**src/rtl/rotor_step_ctrl.sv**
```systemverilog
// -----------------------------------------------------------------------------
// rotor_step_ctrl
//
// Keypress sequencer for a three-rotor Enigma datapath. It holds the rotor
// offsets, accepts one key letter per transaction, steps the rotors with the
// odometer rule (including the middle-rotor double-step), holds the letter and
// offsets steady while the external rotor/reflector chain settles, then
// returns the enciphered letter over a valid/ready handshake.
//
// Transaction flow: IDLE -> STEP -> WAIT -> DONE -> IDLE
//
// Ports
//   clk, rst_n                    clock (rising edge), async active-low reset
//   cfg_load, cfg_fast/mid/slow   start-position load, honoured only in IDLE
//   cfg_err                       1-cycle pulse: a start position was >= 26
//   key_valid, key_letter         key letter in, 1..26 = A..Z
//   key_ready                     IDLE and no cfg_load this cycle
//   key_err                       1-cycle pulse: accepted key outside 1..26
//   rot_fast, rot_mid, rot_slow   rotate offsets to the rotor chain
//   enc_letter                    letter driven into the rotor chain
//   enc_result                    letter returned by the rotor chain
//   out_valid, out_letter         enciphered letter, held until out_ready
//   out_ready                     consumer accepts out_letter
//   busy                          high in any state other than IDLE
// -----------------------------------------------------------------------------
module rotor_step_ctrl #(
   parameter int unsigned NOTCH_FAST = 21,
   parameter int unsigned NOTCH_MID  = 4,
   parameter int unsigned ENC_LAT    = 1
) (
   input  logic       clk,
   input  logic       rst_n,
   input  logic       cfg_load,
   input  logic [4:0] cfg_fast,
   input  logic [4:0] cfg_mid,
   input  logic [4:0] cfg_slow,
   output logic       cfg_err,
   input  logic       key_valid,
   input  logic [4:0] key_letter,
   output logic       key_ready,
   output logic       key_err,
   output logic [4:0] rot_fast,
   output logic [4:0] rot_mid,
   output logic [4:0] rot_slow,
   output logic [4:0] enc_letter,
   input  logic [4:0] enc_result,
   output logic       out_valid,
   output logic [4:0] out_letter,
   input  logic       out_ready,
   output logic       busy
);

   localparam logic [4:0] NotchFast = 5'(NOTCH_FAST);
   localparam logic [4:0] NotchMid  = 5'(NOTCH_MID);
   localparam logic [3:0] EncLat    = 4'(ENC_LAT);
   localparam logic [4:0] NumPos    = 5'd26;

   typedef enum logic [1:0] {
      StIdle,
      StStep,
      StWait,
      StDone
   } state_e;

   state_e     state_q, state_d;
   logic [4:0] fast_q, fast_d;
   logic [4:0] mid_q, mid_d;
   logic [4:0] slow_q, slow_d;
   logic [4:0] enc_letter_q, enc_letter_d;
   logic [4:0] out_letter_q, out_letter_d;
   logic       out_valid_q, out_valid_d;
   logic [3:0] cnt_q, cnt_d;
   logic       key_err_q, key_err_d;
   logic       cfg_err_q, cfg_err_d;

   logic       key_ok;
   logic       fast_bad, mid_bad, slow_bad;
   logic       fast_at_notch, mid_at_notch;

   // Advance one rotor position modulo 26. The sum is formed at 6 bits so the
   // carry out of 5 bits can never alias back into range.
   function automatic logic [4:0] inc26(input logic [4:0] v);
      logic [5:0] sum;
      sum = {1'b0, v} + 6'd1;
      if (sum >= 6'd26) begin
         sum = 6'd0;
      end
      return sum[4:0];
   endfunction

   assign key_ok   = (key_letter != 5'd0) && (key_letter <= 5'd26);
   assign fast_bad = (cfg_fast >= NumPos);
   assign mid_bad  = (cfg_mid  >= NumPos);
   assign slow_bad = (cfg_slow >= NumPos);

   // Notch decisions use the positions before this step.
   assign fast_at_notch = (fast_q == NotchFast);
   assign mid_at_notch  = (mid_q  == NotchMid);

   always_comb begin
      state_d      = state_q;
      fast_d       = fast_q;
      mid_d        = mid_q;
      slow_d       = slow_q;
      enc_letter_d = enc_letter_q;
      out_letter_d = out_letter_q;
      out_valid_d  = out_valid_q;
      cnt_d        = cnt_q;
      key_err_d    = 1'b0;
      cfg_err_d    = 1'b0;

      unique case (state_q)
         StIdle: begin
            // cfg_load wins over a key presented in the same cycle.
            if (cfg_load) begin
               fast_d    = fast_bad ? 5'd0 : cfg_fast;
               mid_d     = mid_bad  ? 5'd0 : cfg_mid;
               slow_d    = slow_bad ? 5'd0 : cfg_slow;
               cfg_err_d = fast_bad | mid_bad | slow_bad;
            end else if (key_valid) begin
               if (key_ok) begin
                  enc_letter_d = key_letter;
                  state_d      = StStep;
               end else begin
                  key_err_d = 1'b1;
               end
            end
         end

         StStep: begin
            fast_d = inc26(fast_q);
            // Middle rotor steps on the fast notch, and also on its own notch:
            // the latter is the double-step that carries the slow rotor too.
            if (fast_at_notch || mid_at_notch) begin
               mid_d = inc26(mid_q);
            end
            if (mid_at_notch) begin
               slow_d = inc26(slow_q);
            end
            cnt_d   = EncLat;
            state_d = StWait;
         end

         StWait: begin
            if (cnt_q == 4'd0) begin
               out_letter_d = enc_result;
               out_valid_d  = 1'b1;
               state_d      = StDone;
            end else begin
               cnt_d = cnt_q - 4'd1;
            end
         end

         StDone: begin
            if (out_ready) begin
               out_valid_d = 1'b0;
               state_d     = StIdle;
            end
         end

         default: begin
            state_d = StIdle;
         end
      endcase
   end

   always_ff @(posedge clk or negedge rst_n) begin
      if (!rst_n) begin
         state_q      <= StIdle;
         fast_q       <= 5'd0;
         mid_q        <= 5'd0;
         slow_q       <= 5'd0;
         enc_letter_q <= 5'd0;
         out_letter_q <= 5'd0;
         out_valid_q  <= 1'b0;
         cnt_q        <= 4'd0;
         key_err_q    <= 1'b0;
         cfg_err_q    <= 1'b0;
      end else begin
         state_q      <= state_d;
         fast_q       <= fast_d;
         mid_q        <= mid_d;
         slow_q       <= slow_d;
         enc_letter_q <= enc_letter_d;
         out_letter_q <= out_letter_d;
         out_valid_q  <= out_valid_d;
         cnt_q        <= cnt_d;
         key_err_q    <= key_err_d;
         cfg_err_q    <= cfg_err_d;
      end
   end

   assign key_ready  = (state_q == StIdle) && !cfg_load;
   assign busy       = (state_q != StIdle);
   assign rot_fast   = fast_q;
   assign rot_mid    = mid_q;
   assign rot_slow   = slow_q;
   assign enc_letter = enc_letter_q;
   assign out_letter = out_letter_q;
   assign out_valid  = out_valid_q;
   assign key_err    = key_err_q;
   assign cfg_err    = cfg_err_q;

endmodule

```
**config.mk**
```make
export PLATFORM = ihp-sg13g2
export DESIGN_NAME = rotor_step_ctrl
export DESIGN_NICKNAME = d
export VERILOG_FILES = /design/src/rtl/rotor_step_ctrl.sv
export SDC_FILE = /design/constraint.sdc
export NUM_CORES = 1
export LEC_CHECK = 0
export BUFFER_PORTS_ARGS = -buffer_cell sg13g2_buf_2
export CORE_MARGIN = 17
export CORE_UTILIZATION = 29
export CTS_BUF_LIST = sg13g2_buf_8
export DETAILED_ROUTE_END_ITERATION = 7
export SYNTH_ARGS = -nofsm -noshare
export SYNTH_HDL_FRONTEND = slang
export SYNTH_SLANG_ARGS = --single-unit
```
**constraint.sdc**
```tcl
create_clock -name clk -period 1.1 [get_ports clk]
set_clock_uncertainty 0.05 [all_clocks]
set_input_delay 0.22 -clock clk [delete_from_list [all_inputs] [get_ports clk]]
set_output_delay 0.22 -clock clk [all_outputs]
set_load 0.05 [all_outputs]
```
==> results of run 1 <==
flip-flops by register name, summed over array words and instances (netlist names):
signal and flops:
enc_letter 5, rot_slow 5, out_valid 1, key_err 1
rot_mid 5, rot_fast 5, out_letter 5, state_q 2
cnt_q 4, cfg_err 1
path summary, 6_finish.rpt:
kind                       cells after the start           to       start
hold reg to reg                                2    out_valid   out_valid
setup / recovery                               6  rot_slow[3]  state_q[1]
hold / removal                                 3      key_err   key_valid
max in group asynchronous                      2  rot_fast[0]       rst_n
min in group asynchronous                      1     cnt_q[3]       rst_n
setup reg to reg                               6  rot_slow[3]  state_q[1]
synth_stat cells, types with 2 or more instances:
library cell,instances
o21ai_1,37
dfrbpq_1,34
nor2_1,20
a21oi_1,17
nand2_1,16
inv_1,12
mux2_1,11
nor3_1,10
a22oi_1,9
and2_1,9
nand3_1,9
or2_1,6
a21o_1,4
nand2b_1,4
nand4_1,4
nor2b_1,4
nor4_1,4
buf_2,3
a221oi_1,2
buf_1,2
buf_4,2
repair_timing:
action                                 CTS  global route
gates cloned                             0             0
setup buffers                            0             6
setup endpoints to repair                3            21
gates resized for setup                  3             8
pin swaps                                0            12
endpoints found under the hold margin    0             0
cell families after synthesis:
logic type | synth area share (%)
flip-flops | 47.5
AO/OA/AOI/OAI | 19.0
buffers and inverters | 3.88
multiplexers | 5.69
AND/OR/NAND/NOR | 23.9
area by class of cell:
cell class / instances / area (sq um) / share of cell area, %
Clock inverter: 7 / 38.1 / 0.823
Clock buffer: 9 / 212 / 4.59
Timing Repair Buffer: 99 / 885 / 19.1
Inverter: 12 / 70.8 / 1.53
Sequential cell: 34 / 1680 / 36.3
Multi-Input combinational cell: 174 / 1740 / 37.6
per-stage QoR:
| step | setup TNS [ns] | util, % | cells |
|---|---|---|---|
| finish | 0 | 40.0 | 335 |
| global route | -0.264 | 40.0 | 335 |
| CTS | 0 | 39.2 | 330 |
| detailed placement | -0.0253 | 36.9 | 314 |
| global placement | 0 | 36.9 | 314 |
| floorplan | -0.366 | - | 227 |
power breakdown:
group | switching (uW) | total [uW] | internal, uW
clock | 357 | 975 | 618
sequential | 292 | 2700 | 2410
combinational | 1680 | 2660 | 974
worst reg2reg max path: cells and delay by family (launching register included):
kind	cells	stage delay, ns
buffers and inverters	2	0.22
DFF	1	0.19
and+or+nand+nor	3	0.39
AOI/OAI and AO/OA	1	0.08
metal layers:
metal,track usage (%),routed length [um]
Metal5,0,0
Metal4,0,120
Metal2,13.0,4140
Metal3,8.44,3550
==> impl_metrics.yaml, run 1 <==
sta:
  rsz0062_at_grt: "true"
  min_period_ns: 1.07
  setup_viol: 0
  finalWorstSetupSlack_ns: 0.0289
  finalMaxSlewViolations: 0
  fin_hold_ws_ns: 0.159
  drv_fanout: 0
  fmax_mhz: 934
  maxSlewHeadroom_pct: 92.4
  fin_crit_sh_pct: 97.4
  worst_pin_slew_ns: 0.190
  hold_viol: 0
global_routing:
  overflow: 0
  grt_max_degree: 9
  grt_pass1_vias: 1965
  grt_usage_pct: 5.22
  grt_pass1_wl_um: 12300
  antenna_found_initial: 0
floorplanning:
  io_pins: 60
  rows: 28
  taps: 0
  start_util_pct: 30.3
  die_h_um: 144
  core-area_sq_um: 11600
  design.die.area_sq_um: 20700
  die_w_um: 144
setup_path:
  cp-end-kind: "flip-flop"
  criticalPathCategory: "reg -> reg"
  crit_family: "simple AND/OR/NAND/NOR gates"
  worstPathArrival_ns: 1.06
  cp_max_fo: 8
  crit_path_top_delay_cell: "dfrbpq_2"
  cp-start-kind: "flip-flop"
  cp_cell_sequence: "nand2b_2 -> nor4_2 -> buf_2 -> nor2_2 -> buf_2 -> o21ai_1"
  crit_top_cell: "buf_2"
  cp_slowest_stage_delay_ns: 0.19
  cp.required_ns: 1.09
  crit_buf_inv: 2
  reg2reg_slack_ns: 0.03
synthesis:
  yosys_warnings: 1
  syn-mean-instance-area_sq_um: 15.5
  synth_largest_area_cell: "dfrbpq_1"
  netlist_area_sq_um: 3510
  ys.flop_type: "dfrbpq_1"
  syn_nets: 257
  yosysUniqueCellTypes: 29
  synth_cells: 227
  ys_top_cells_by_area: "dfrbpq_1 (47%), o21ai_1 (9.6%), mux2_1 (5.7%)"
  synth_top_area_share_pct: 47.5
  ys_ff_latch: 34
  ys_seq_area_share_pct: 47.5
finish:
  final_layout_size_suffix_gt1_share_pct: 29.0
  synthToLayoutAreaGrowth_pct: 31.9
  diodes: 0
  mostFrequentLayoutCell: "buf_2"
  fillers: 756
  final_cell_area_sq_um: 4630
  layout_common_cells: "buf_2 (65), o21ai_1 (37), buf_1 (31), dfrbpq_1 (25)"
  nNetsFinal: 360
clock_network:
  cts-buffers-inserted: 9
  clock-sinks: 34
  postCtsHoldBufs: 0
  cts.clk_slew.worst_paths_ns: 0.03
  tritoncts: "built"
  clock-root-buffer: "buf_8"
  clockBufferDepth: 2
  h-tree-depth: 3
  worstSkewPairLatency_ns: 0.17
power:
  cellLeakagePower_uw: 0.457
  ir_drop_v: 0.0111
  p_total_uw: 6340
  power_density_nw_per_um2: 1370
routing:
  viasPerCell: 5.84
  vias: 1955
  ant_nets: 0
  drtIter0Drc: 119
  drtPass1Iterations: 4
  drc: 0
  routed_wl_um: 7810
  wl_per_cell_um: 23.3
job:
  drv_cap: 0
placed_design:
  pre_cts_slack_ns: -0.0253
  hpwl_um: 6200
  placed_cell_area_sq_um: 4280
  portBuffers: 59
  place_congestion: 0.540
outcome:
  status: "finished, final reports clean"
hold_path:
  hp-class: "in -> reg"
Power figures use the tool's default switching activity.
==> inputs of run 2 (changes only) <==
Settings changed: CTS_BUF_LIST sg13g2_buf_8 to default, PLACE_DENSITY from default to 0.51.
==> impl_metrics.yaml, run 2 (same netlist as run 1, synthesis figures left out) <==
outcome:
  status: "finished with violations"
  failed_checks: "setup timing"
routing:
  drc: 0
  vias: 1982
  drtIter0Drc: 126
  ant_nets: 0
  wl_per_cell_um: 22.6
  routed_wl_um: 7860
  viasPerCell: 5.70
  drtPass1Iterations: 4
finish:
  synthToLayoutAreaGrowth_pct: 34.0
  mostFrequentLayoutCell: "buf_2"
  final_layout_size_suffix_gt1_share_pct: 29.3
  finish.utilization_pct: 40.6
  final_cell_area_sq_um: 4700
  nNetsFinal: 374
  layout_common_cells: "buf_2 (65), buf_1 (40), o21ai_1 (37), dfrbpq_1 (25), nor2_1 (18)"
  diodes: 0
  fillers: 749
power:
  swShare_pct: 37.7
  p_total_uw: 6120
  cellLeakagePower_uw: 0.453
  seqPwrFrac_pct: 43.2
  power.switching_uw: 2310
  p_int_uw: 3810
  combPwrFrac_pct: 46.6
  ir_drop_v: 0.0109
  power_frac_clock_pct: 10.2
  power_density_nw_per_um2: 1300
clock_network:
  cts-buffers-inserted: 9
  clockBufferDepth: 2
  clock-root-buffer: "buf_4"
  h-tree-depth: 3
  clock-sinks: 34
  tritoncts: "built"
  worstSkewPairLatency_ns: 0.22
  cts.clk_slew.worst_paths_ns: 0.04
floorplanning:
  design.die.area_sq_um: 20700
  start_util_pct: 30.3
  io_pins: 60
  rows: 28
  core-area_sq_um: 11600
  taps: 0
  die_w_um: 144
  die_h_um: 144
setup_path:
  cp_cell_sequence: "nand2b_2 -> nor4_2 -> buf_1 -> nor2_2 -> buf_2 -> mux2_1"
  cp-start-kind: "flip-flop"
  cp.required_ns: 1.16
  cp_max_fo: 6
  cp_slowest_stage_delay_ns: 0.20
  crit_path_top_delay_cell: "dfrbpq_2"
  criticalPathCategory: "reg -> reg"
  reg2reg_slack_ns: -0.01
  cp-end-kind: "flip-flop"
  worstPathArrival_ns: 1.17
global_routing:
  grt_pass1_vias: 2051
  grt_max_degree: 9
  grt_usage_pct: 5.31
  antenna_found_initial: 0
  grt_pass1_wl_um: 12800
  overflow: 0
sta:
  fmax_mhz: 900
  finalWorstSetupSlack_ns: -0.0107
  finalMaxSlewViolations: 0
  fin_crit_sh_pct: 101
  worst_pin_slew_ns: 0.211
  min_period_ns: 1.11
  hold_viol: 0
  maxSlewHeadroom_pct: 91.6
  setup_viol: 2
  rsz0062_at_grt: "true"
  drv_fanout: 0
placed_design:
  place_congestion: 0.486
  placed_cell_area_sq_um: 4310
  portBuffers: 59
  hpwl_um: 6230
  pre_cts_slack_ns: -0.0369
job:
  drv_cap: 0
hold_path:
  hp-class: "in -> reg"
-- run 2: layout make-up --
| type | instances | area [sq um] | share of cell area (%) |
|---|---|---|---|
| multi-input cells | 174 | 1740 | 36.9 |
| flip-flops and latches | 34 | 1680 | 35.8 |
| repair buffers | 113 | 1040 | 22.2 |
| clock buffers | 9 | 131 | 2.78 |
| inverters | 12 | 78.0 | 1.66 |
| clock inverters | 6 | 32.7 | 0.695 |
-- run 2: worst max-delay path: cells and delay by family (launching register included) --
family	cells	cell delay, ns
buffers and inverters	2	0.21
and+or+nand+nor	3	0.41
DFF	1	0.20
muxes	1	0.13
-- run 2: power groups by stage --
| stage | logic [uW] | clock network (uW) | registers (uW) |
|---|---|---|---|
| floorplan | 1040 | 0 | 3420 |
| global placement | 2660 | 0 | 2670 |
| detailed placement | 2650 | 0 | 2660 |
| CTS | 2700 | 641 | 2650 |
| global route | 3090 | 696 | 2710 |
| finish | 2850 | 623 | 2650 |
-- run 2: through the flow --
step                      instances  TNS (ns)  hold slack [ns]
after floorplan                 227    -0.366            0.217
after global placement          318         0            0.240
after detailed placement        318   -0.0701            0.233
after CTS                       334  -0.00783            0.101
after global routing            348    -0.619           0.0861
final                           348   -0.0111            0.104
-- run 2: path summary, 6_finish.rpt --
path | startpoint | end | cells past startpoint
setup reg to reg | state_q[1] | rot_slow[4] | 6
max in group asynchronous | rst_n | enc_letter[2] | 2
min in group asynchronous | rst_n | out_letter[4] | 1
setup / recovery | state_q[1] | rot_slow[4] | 6
hold reg to reg | cnt_q[3] | cnt_q[3] | 2
hold / removal | key_valid | key_err | 3
-- run 2: timing repair --
action                                  CTS  global route
endpoints found under the setup margin    3            21
setup buffers                             1            14
hold buffers                              0             0
resized for setup                         6            11
pin swaps                                 3            14
-- run 2: layer usage --
metal | vias up | wire (um) | GRT usage [%]
Metal2 | 857 | 4240 | 13.2
Metal1 | 1075 | - | -
Metal3 | 50 | 3380 | 8.42
Metal4 | 0 | 233 | 0.198
Metal5 | - | 0 | 0
==> inputs of run 3 (changes only) <==
Settings changed: PLACE_DENSITY 0.51 to 0.48.
==> impl_metrics.yaml, run 3 (same netlist as run 1, synthesis figures left out) <==
finish:
  final_layout_size_suffix_gt1_share_pct: 30.5
  regArea_sq_um: 1680
  finish.utilization_pct: 40.6
  layout_common_cells: "buf_2 (66), buf_1 (38), o21ai_1 (37), dfrbpq_1 (26), a21oi_1 (17)"
  nNetsFinal: 372
  fin_cells: 347
  synthToLayoutAreaGrowth_pct: 33.9
  multiInputGateArea_sq_um: 1750
  diodes: 0
  fillers: 754
  mostFrequentLayoutCell: "buf_2"
routing:
  dr_wl_metal3_um: 3660
  ant_nets: 0
  wl_per_cell_um: 22.5
  drtPass1Iterations: 4
  drc: 0
  vias: 2007
  drtIter0Drc: 118
  metal4_length_um: 195
  viasPerCell: 5.78
  routed_wl_um: 7820
  metal2Wirelength_um: 3960
setup_path:
  criticalPathCategory: "reg -> out"
  cp-start-kind: "flip-flop"
  cp-end-kind: "output port"
  cp_max_fo: 3
  worstPathArrival_ns: 0.85
  cp.required_ns: 0.83
floorplanning:
  core-area_sq_um: 11600
  start_util_pct: 30.3
  io_pins: 60
  die_w_um: 144
  design.die.area_sq_um: 20700
  taps: 0
  rows: 28
  die_h_um: 144
global_routing:
  grt_pass1_vias: 2014
  grt_usage_pct: 5.18
  grt_max_degree: 9
  overflow: 0
  metal2_usage_pct: 12.1
  grt_pass1_wl_um: 12300
  busiest_layer: "Metal2"
  antenna_found_initial: 0
  metal4_usage_pct: 0
  metal3_usage_pct: 8.92
power:
  power_density_nw_per_um2: 1300
  p_total_uw: 6090
  swShare_pct: 37.7
  power.switching_uw: 2300
  cellLeakagePower_uw: 0.452
  combPwrFrac_pct: 46.0
  ir_drop_v: 0.0139
  seqPwrFrac_pct: 43.7
  power_frac_clock_pct: 10.3
  p_int_uw: 3790
placed_design:
  hpwl_um: 6200
  place_congestion: 0.541
  dp_cells: 322
  portBuffers: 59
clock_network:
  clock-sinks: 34
  tritoncts: "built"
  postCtsHoldBufs: 0
  cts-buffers-inserted: 9
  worstSkewPairLatency_ns: 0.22
  clockBufferDepth: 2
  clock-root-buffer: "buf_4"
  h-tree-depth: 3
  cts.clk_slew.worst_paths_ns: 0.04
sta:
  finalWorstSetupSlack_ns: -0.0222
  maxSlewHeadroom_pct: 93.1
  fin_hold_ws_ns: 0.105
  fmax_mhz: 891
  fin_crit_sh_pct: 102
  worst_pin_slew_ns: 0.174
  drv_fanout: 0
  setup_viol: 1
  hold_viol: 0
  finalMaxSlewViolations: 0
  min_period_ns: 1.12
  rsz0062_at_grt: "true"
  fin_tns_setup_ns: -0.0222
outcome:
  failed_checks: "setup timing"
  status: "finished with violations"
hold_path:
  hp-class: "in -> reg"
job:
  drv_cap: 0
-- run 3: cell count changes in the layout (fill, tap and decap cells not counted), sizes merged --
cell / previous run / this run
buf: 122 / 121
-- run 3: power by group through the flow --
stage               Combinational (uW)  Sequential, uW  Clock, uW
finish                            2800            2660        630
global route                      3040            2720        714
CTS                               2700            2660        652
detailed placement                2660            2680          0
global placement                  2680            2680          0
floorplan                         1040            3420          0
-- run 3: worst max-delay path: stages (launching register included) --
cell      delay (ns)
dfrbpq_1        0.18
buf_2           0.08
nor2_2          0.05
buf_2           0.09
inv_4           0.03
nor2_2          0.09
buf_8           0.11
-- run 3: final cells by class --
class,count,share of cell area (%)
Multi-Input combinational cell,174,37.2
Sequential cell,34,35.8
Timing Repair Buffer,111,21.9
Clock buffer,10,2.93
Inverter,12,1.54
Clock inverter,6,0.695
-- run 3: final timing paths --
check | start | endpoint | slack [ns] | depth (start not counted)
worst max-delay path | state_q[1] | key_ready | -0.02 | 6
worst min-delay path | key_valid | key_err | 0.11 | 3
worst max register to register | state_q[1] | rot_mid[4] | 0.01 | 8
worst min register to register | cnt_q[3] | cnt_q[3] | 0.24 | 2
max in group asynchronous | rst_n | enc_letter[4] | 0.61 | 2
min in group asynchronous | rst_n | rot_mid[0] | 0.29 | 2
-- run 3: stage by stage --
stage | setup slack (ns) | instance area (sq um)
detailed placement | 0.00743 | 4350
global route | -0.103 | 4700
finish | -0.0222 | 4700
CTS | -0.0324 | 4560
floorplan | -0.0732 | 3530
global placement | -0.00291 | 4350
-- run 3: routing by layer --
layer | up-vias | part of all wire (%)
Metal5 | - | 0
Metal4 | 0 | 2.5
Metal3 | 40 | 47
Metal2 | 895 | 51
Metal1 | 1072 | -
-- run 3: repair_timing --
action                     CTS  global route
pin swaps                    1             7
setup buffers                2             7
setup endpoints to repair    3            25
gates resized for setup      5            17
hold endpoints to repair     0             0
